--- src/rtl/serial_subtractor.sv ---
// serial_subtractor: bit-serial WIDTH-bit subtractor (a - b), LSB first.
// One full-subtractor cell is reused once per clock; a start/done handshake
// frames each operation, and diff/borrow are held between operations.
// Optional feature macro: SERIAL_SUB_ADD_MODE_EN adds a 'sub' input that
// selects subtract (1) or add (0); borrow then carries the adder's carry out.
module serial_subtractor #(
  parameter int WIDTH = 8
) (
  input  logic             clk,
  input  logic             rst_n,
  input  logic             start,
  input  logic [WIDTH-1:0] a,
  input  logic [WIDTH-1:0] b,
`ifdef SERIAL_SUB_ADD_MODE_EN
  input  logic             sub,
`endif
  output logic             busy,
  output logic             done,
  output logic [WIDTH-1:0] diff,
  output logic             borrow
);

  // Counter must hold values 0..WIDTH; the last bit is processed at WIDTH-1.
  localparam int            CW       = $clog2(WIDTH + 1);
  localparam logic [CW-1:0] LAST_BIT = CW'(WIDTH - 1);

  typedef enum logic [1:0] {
    IDLE,
    RUN,
    DONE
  } state_t;

  state_t           state;
  state_t           state_nxt;

  logic [WIDTH-1:0] a_sh;
  logic [WIDTH-1:0] b_sh;
  logic [WIDTH-1:0] res_sh;
  logic [CW-1:0]    bit_cnt;
  logic             bi;

  logic             x;
  logic             y;
  logic             d;
  logic             bo;
  logic             accept;
  logic             last;

`ifdef SERIAL_SUB_ADD_MODE_EN
  logic             sub_q;
`endif

  // The single 1-bit cell: difference bit and borrow out (carry out in add mode).
  always_comb begin
    x  = a_sh[0];
    y  = b_sh[0];
    d  = x ^ y ^ bi;
    bo = (~x & y) | (~(x ^ y) & bi);
`ifdef SERIAL_SUB_ADD_MODE_EN
    if (!sub_q) begin
      bo = (x & y) | ((x ^ y) & bi);
    end
`endif
  end

  // State register; reset aborts any operation without a done pulse.
  always_ff @(posedge clk or negedge rst_n) begin
    if (!rst_n) begin
      state <= IDLE;
    end else begin
      state <= state_nxt;
    end
  end

  // Next-state logic and handshake outputs; a new start is taken in IDLE or DONE.
  always_comb begin
    state_nxt = state;
    busy      = 1'b0;
    done      = 1'b0;
    accept    = 1'b0;
    last      = 1'b0;
    case (state)
      IDLE: begin
        if (start) begin
          accept    = 1'b1;
          state_nxt = RUN;
        end
      end
      RUN: begin
        busy = 1'b1;
        if (bit_cnt == LAST_BIT) begin
          last      = 1'b1;
          state_nxt = DONE;
        end
      end
      DONE: begin
        done = 1'b1;
        if (start) begin
          accept    = 1'b1;
          state_nxt = RUN;
        end else begin
          state_nxt = IDLE;
        end
      end
      default: state_nxt = IDLE;
    endcase
  end

  // Datapath: load operands on accept, then shift one bit per RUN cycle and
  // publish the assembled result only on the final bit so diff never glitches.
  always_ff @(posedge clk or negedge rst_n) begin
    if (!rst_n) begin
      a_sh    <= '0;
      b_sh    <= '0;
      res_sh  <= '0;
      bit_cnt <= '0;
      bi      <= 1'b0;
      diff    <= '0;
      borrow  <= 1'b0;
`ifdef SERIAL_SUB_ADD_MODE_EN
      sub_q   <= 1'b1;
`endif
    end else if (accept) begin
      a_sh    <= a;
      b_sh    <= b;
      res_sh  <= '0;
      bit_cnt <= '0;
      bi      <= 1'b0;
`ifdef SERIAL_SUB_ADD_MODE_EN
      sub_q   <= sub;
`endif
    end else if (state == RUN) begin
      a_sh    <= a_sh >> 1;
      b_sh    <= b_sh >> 1;
      res_sh  <= {d, res_sh[WIDTH-1:1]};
      bi      <= bo;
      bit_cnt <= bit_cnt + CW'(1);
      if (last) begin
        diff   <= {d, res_sh[WIDTH-1:1]};
        borrow <= bo;
      end
    end
  end

endmodule
--- config.mk ---
export PLATFORM = ihp-sg13g2
export DESIGN_NAME = serial_subtractor
export DESIGN_NICKNAME = d
export VERILOG_FILES = /design/src/rtl/serial_subtractor.sv
export SDC_FILE = /design/constraint.sdc
export NUM_CORES = 1
export LEC_CHECK = 0
export ABC_AREA = 1
export BUFFER_PORTS_ARGS = -buffer_cell sg13g2_buf_2
export CAP_MARGIN = 30
export CORE_UTILIZATION = 45
export CTS_BUF_LIST = sg13g2_buf_4 sg13g2_buf_8 sg13g2_buf_16
export DETAILED_ROUTE_END_ITERATION = 10
export PLACE_DENSITY = 0.68
export SYNTH_ARGS = -nofsm -noshare
export SYNTH_HDL_FRONTEND = slang
export SYNTH_SLANG_ARGS = --single-unit
--- constraint.sdc ---
create_clock -name clk -period 1.1 [get_ports clk]
set_input_delay 0 -clock clk [delete_from_list [all_inputs] [get_ports clk]]
set_output_delay 0 -clock clk [all_outputs]
set_load 0.02 [all_outputs]
==> flow_metrics.tcl, run 1 <==
set metrics [dict create \
    start_util_pct 47.4 \
    r2r_end "b_sh[4]" \
    powerDensity_nw_per_um2 1290 \
    grt_pass1_wl_um 8770 \
    wirelength_um 5400 \
    hold_depth 3 \
    ant_nets 0 \
    area_growth_syn_to_layout_pct 24.1 \
    min_to "a_sh[3]" \
    track_usage_pct 5.66 \
    diodes 0 \
    p_leak_nw 190 \
    reg2reg_setup_slack_ps 130 \
    pre_cts_ws_ps 141 \
    slew_violations 0 \
    gr-usage-metal3_pct 8.94 \
    postLayoutCellArea_um2 3870 \
    reg2reg_depth 5 \
    wl_per_cell_um 20.9 \
    grt_busiest_layer "Metal2" \
    fin_skew_ps 5.35 \
    cp_max_fo 7 \
    synth_cell_types 18 \
    setup_viol 0 \
    grt_pass1_vias 1509 \
    fin_tns_setup_ps 0 \
    ir_drop_mv 13.4 \
    worst_slew_pin_slew_ps 270 \
    cts_sinks 39 \
    mostFrequentLayoutCells "nand2_1, dfrbpq_1, buf_2, o21ai_1" \
    nets 278 \
    synth_area_per_cell_um2 16.4 \
    drt_iter0_drc 49 \
    outcome "completed" \
    cp.required_ps 1200 \
    netlist_area_um2 3120 \
    finalCriticalPeriod_ps 971 \
    ys_warn_count 1 \
    cts_buffer_depth 2 \
    drv_cap 0 \
    finalHoldViolations 0 \
    clk_pin_slew_ps 40 \
    port_buffers 29 \
    cts-root-buf "buf_4" \
    synthTopCellsByArea "dfrbpq_1, nand2_1, o21ai_1, a21oi_1, nor2_1" \
    power_mw 5.00 \
    cts_tree "built" \
    dr.pass1.iters 4 \
    timing.rr.start "state[0]" \
    max_slew_margin_pct 89.2 \
    nFillCells 370 \
    fp.dieH_um 118 \
    synth_top_cell_by_area "dfrbpq_1" \
    antenna_found_initial 0 \
    htree_num_levels 3 \
    worstSkewPairLatency_ps 220 \
    io_pins 30 \
    grtUsagemetal2_pct 14.4 \
    fmax_mhz 1030 \
    whs_ps 4.12 \
    synth_fp_nets 209 \
    syn-instance-count 190 \
    path_class "flip-flop to flip-flop" \
    vias 1437 \
    hp-start "a[3]" \
    postPlaceCellArea_um2 3480 \
    cp_data_arrival_time_ps 1070 \
    grt_setup_unrepaired "no" \
    layout_commonest_cell "nand2_1" \
    core_um2 6590 \
    placementRows 21 \
    viasPerCell 5.57 \
    grt_max_degree 9 \
    die_w_um 118 \
    dieArea_um2 14000 \
    cp-start-kind "flip-flop" \
    drcViolationCount 0 \
    gr-total-overflow 0 \
    fanout_violations 0 \
    post_cts_resized 0 \
    synth_seq_cells 39 \
    holdCritPathClass "input port to flip-flop" \
    endpoint_kind "flip-flop" \
    use_metal4_pct 0 \
    gp_congestion 0.492 \
    fin_crit_sh_pct 88.2 \
    synth_top_area_share_pct 61.2 \
    dp.final_hpwl_um 4030 \
    nWellTaps 0 \
    seq_area_frac_synth_pct 61.2 \
    setup_slack_ps 129 \
    cts_buffers 9 \
    drive_gt1_share_pct 19.4 \
    cts_setup_buffers 0 \
]
[synthesized netlist by cell type (all sizes together)]
cell and number:
inv 15, a21oi 13, nand3 5, nor2 16
o21ai 23, nor2b 2, a22oi 2, dfrbpq 39
nand2 64, buf 7, nor3 4
[registers in the layout (all words and copies together), names as in the netlist]
name and count:
borrow 1, diff 8, res_sh 7, bi 1
a_sh 8, b_sh 8, state 2, bit_cnt 4
[metrics by stage]
stage,instances,util (%)
CTS,257,58.5
detailed placement,232,52.7
global route,258,58.8
global placement,232,52.7
finish,258,58.8
floorplan,190,-
[report_power, final]
group	internal [mW]	switching (mW)
Sequential	2.81	0.215
Combinational	0.527	0.832
Clock	0.302	0.309
Total	3.64	1.36
[worst max-delay path by stage]
stage | start | to | slack (ps) | cells after the start
floorplan | state[0] | res_sh[3] | 310 | 6
global placement | state[0] | b_sh[6] | 160 | 5
detailed placement | state[0] | b_sh[4] | 140 | 5
CTS | state[0] | b_sh[4] | 130 | 5
global route | state[0] | res_sh[4] | 50 | 5
finish | state[0] | b_sh[4] | 130 | 5
[per-layer routing]
metal	wire length, um	vias up
Metal5	0	-
Metal4	29	0
Metal3	2370	12
Metal2	2990	649
Metal1	-	776
[critical path, stage by stage, from the launching register on]
cell      delay (ps)
dfrbpq_1         220
nand2_2          140
buf_1            160
buf_1            130
o21ai_1          120
a21oi_1           80
[cells by family (layout without fill, tap and decap cells)]
family / after synthesis / in the layout / synth area share [%]
buffers and inverters: 22 / 90 / 5.29
AND/OR/NAND/NOR: 91 / 91 / 22.4
flip-flops: 39 / 39 / 61.2
AO/OA/AOI/OAI: 38 / 38 / 11.2
[cell type report]
| type | instances | area (um2) | share of cell area [%] |
|---|---|---|---|
| timing repair buffer | 65 | 688 | 17.8 |
| clock inverter | 1 | 5.44 | 0.141 |
| clock buffer | 9 | 131 | 3.37 |
| sequential | 39 | 1910 | 49.3 |
| inverter | 15 | 92.5 | 2.39 |
| multi-input combinational | 129 | 1050 | 27.0 |
[repair_timing]
action,in CTS,in global routing
hold buffers,15,1
hold endpoints to repair,15,1
endpoints found under the setup margin,0,0
Power figures use the tool's default switching activity.
==> run 2: changes to the inputs <==
--- a/config.mk
+++ b/config.mk
@@ -5,7 +5,6 @@
 export SDC_FILE = /design/constraint.sdc
 export NUM_CORES = 1
 export LEC_CHECK = 0
-export ABC_AREA = 1
 export BUFFER_PORTS_ARGS = -buffer_cell sg13g2_buf_2
 export CAP_MARGIN = 30
 export CORE_UTILIZATION = 45
==> run 2 against run 1 <==
Against the previous run:
- core utilization grew 0.54 points
- synthesized cell count shrank 27%
- clock skew decreased by 1.4 ps
- first-iteration DRC count rose by 12%
- global-route usage is 0.33 points lower
- hold slack improved by 98 ps
==> flow_metrics.tcl, run 2 <==
set metrics [dict create \
    clk_pin_slew_ps 40 \
    cts_tree "built" \
    synth.most_common_cell "dfrbpq_1" \
    fmax_mhz 961 \
    power_mw 5.05 \
    ir_drop_mv 7.77 \
    placementRows 21 \
    drive_gt1_share_pct 23.9 \
    fin_crit_sh_pct 94.6 \
    ant_nets 0 \
    path_class "flip-flop to flip-flop" \
    viasPerCell 5.72 \
    synth_comb_area_leader "multiplexers" \
    htree_num_levels 3 \
    dieArea_um2 13900 \
    core_um2 6550 \
    antenna_found_initial 0 \
    synth_simple_gate_area_share_pct 8.18 \
    dr.pass1.iters 3 \
    track_usage_pct 5.33 \
    drv_cap 0 \
    cp_data_arrival_time_ps 1150 \
    netlist_area_um2 3100 \
    synth_cell_types 25 \
    gp_congestion 0.493 \
    nFillCells 341 \
    ys_warn_count 1 \
    synth_top_cell_by_area "dfrbpq_1" \
    synth_xor_area_share_pct 1.87 \
    drcViolationCount 0 \
    synthTopCellsByArea "dfrbpq_1, mux2_1, o21ai_1, nand2_1, inv_1" \
    gr-total-overflow 0 \
    port_buffers 29 \
    grt_busiest_layer "Metal2" \
    start_util_pct 47.4 \
    endpoint_kind "flip-flop" \
    use_metal4_pct 0 \
    holdCritPathClass "input port to flip-flop" \
    cp_cell_sequence "nand3_1 > nor3_2 > buf_2 > mux2_1" \
    instances_no_fill 209 \
    die_w_um 118 \
    synth_top_area_share_pct 61.5 \
    max_slew_margin_pct 86.5 \
    cts_buffers 9 \
    grt_pass1_wl_um 7900 \
    cts_buffer_depth 2 \
    reg.largest.list "a_sh x8, b_sh x8, diff x8" \
    fanout_violations 0 \
    layout_commonest_cell "dfrbpq_1" \
    placed_cells 179 \
    cts_sinks 39 \
    cp_top_family "simple AND/OR/NAND/NOR gates" \
    fin_tns_setup_ps 0 \
    worst_slew_pin_slew_ps 339 \
    fp.dieH_um 118 \
    powerDensity_nw_per_um2 1300 \
    drt_iter0_drc 55 \
    dp.final_hpwl_um 3780 \
    p_leak_nw 193 \
    grt_pass1_vias 1278 \
    slew_violations 0 \
    synth_seq_cells 39 \
    cp_slowest_cell "dfrbpq_1" \
    synthFlopType "dfrbpq_1" \
    synth_area_per_cell_um2 22.5 \
    setup_viol 0 \
    synth_fp_nets 157 \
    nWellTaps 0 \
    cp.required_ps 1210 \
    yosys-top-cells-count "dfrbpq_1, mux2_1, o21ai_1" \
    area_growth_syn_to_layout_pct 25.2 \
    finalHoldViolations 0 \
    gr-usage-metal3_pct 8.56 \
    io_pins 30 \
    mostFrequentLayoutCells "dfrbpq_1, buf_2, mux2_1, dlygate4sd3_1, o21ai_1" \
    cp-start-kind "flip-flop" \
    grt_max_degree 9 \
    fin_skew_ps 3.92 \
    wl_per_cell_um 24.2 \
    wirelength_um 5060 \
    synth_compound_area_share_pct 7.30 \
    crit_buf_inv 1 \
    worstSkewPairLatency_ps 230 \
    finalCriticalPeriod_ps 1040 \
    diodes 0 \
    cts-root-buf "buf_4" \
    synth.area.mux_share_pct 16.9 \
    cp_max_fo 8 \
    cpPeakStageDelay_ps 220 \
    outcome "completed" \
    vias 1195 \
    nets 229 \
    grtUsagemetal2_pct 13.4 \
    syn-instance-count 138 \
    seq_area_frac_synth_pct 61.5 \
]
## run 2: cell count changes after synthesis, moves of 8 or more
| cell | previous run | this run |
|---|---|---|
| mux2_1 | 0 | 29 |
| a21oi_1 | 13 | 1 |
| o21ai_1 | 23 | 15 |
| nand2_1 | 62 | 8 |
| nor2_1 | 15 | 3 |
## run 2: worst register-to-register path: stages, from the launching register on
cell      delay [ps]
dfrbpq_1         220
nand3_1          170
nor3_2           160
buf_2            180
mux2_1           180
## run 2: path summary, 6_finish.rpt
path	endpoint	cells past startpoint	start	slack, ps
min in group asynchronous	a_sh[6]	2	rst_n	370
hold reg to reg	res_sh[1]	2	res_sh[1]	300
setup / recovery	diff[3]	4	bit_cnt[0]	60
setup reg to reg	diff[3]	4	bit_cnt[0]	60
max in group asynchronous	res_sh[5]	4	rst_n	390
hold / removal	a_sh[7]	4	start	100
## run 2: repair_timing
action	in CTS	in global routing
endpoints found under the setup margin	0	13
hold buffers	16	1
setup buffers	0	3
gates resized for setup	0	1
endpoints found under the hold margin	16	4
## run 2: cell type report
type,count,area (um2),area share (%)
sequential,39,1910,49.2
clock buffer,9,131,3.36
timing repair buffer,67,720,18.5
clock inverter,1,5.44,0.140
multi-input combinational,83,1070,27.4
inverter,10,54.4,1.40
## run 2: per-layer routing
layer	wire length (um)	part of all wire [%]
Metal2	2790	55
Metal5	0	0
Metal3	2250	44
Metal4	22	0.44
## run 2: power by group
part	internal (mW)	switching, mW
clock network	0.302	0.302
logic	0.792	0.643
registers	2.78	0.236
## run 2: logic make-up after synthesis
kind of cell	count (synthesis)
AOI/OAI and AO/OA	23
xor gates and xnor gates	4
buffers and inverters	16
DFF	39
muxes	29
and+or+nand+nor	27
## run 2: metrics by stage
stage / setup WS (ps) / hold slack (ps) / util (%) / cell area (um2)
3_3_place_gp: 48.2 / 164 / 52.6 / 3450
4_1_cts: 6.27 / 0.137 / 58.7 / 3850
3_5_place_dp: 17.3 / 172 / 52.6 / 3450
2_1_floorplan: 252 / 95.6 / - / 3100
5_1_grt: -5.96 / 106 / 59.3 / 3890
6_report: 59.1 / 102 / 59.3 / 3890
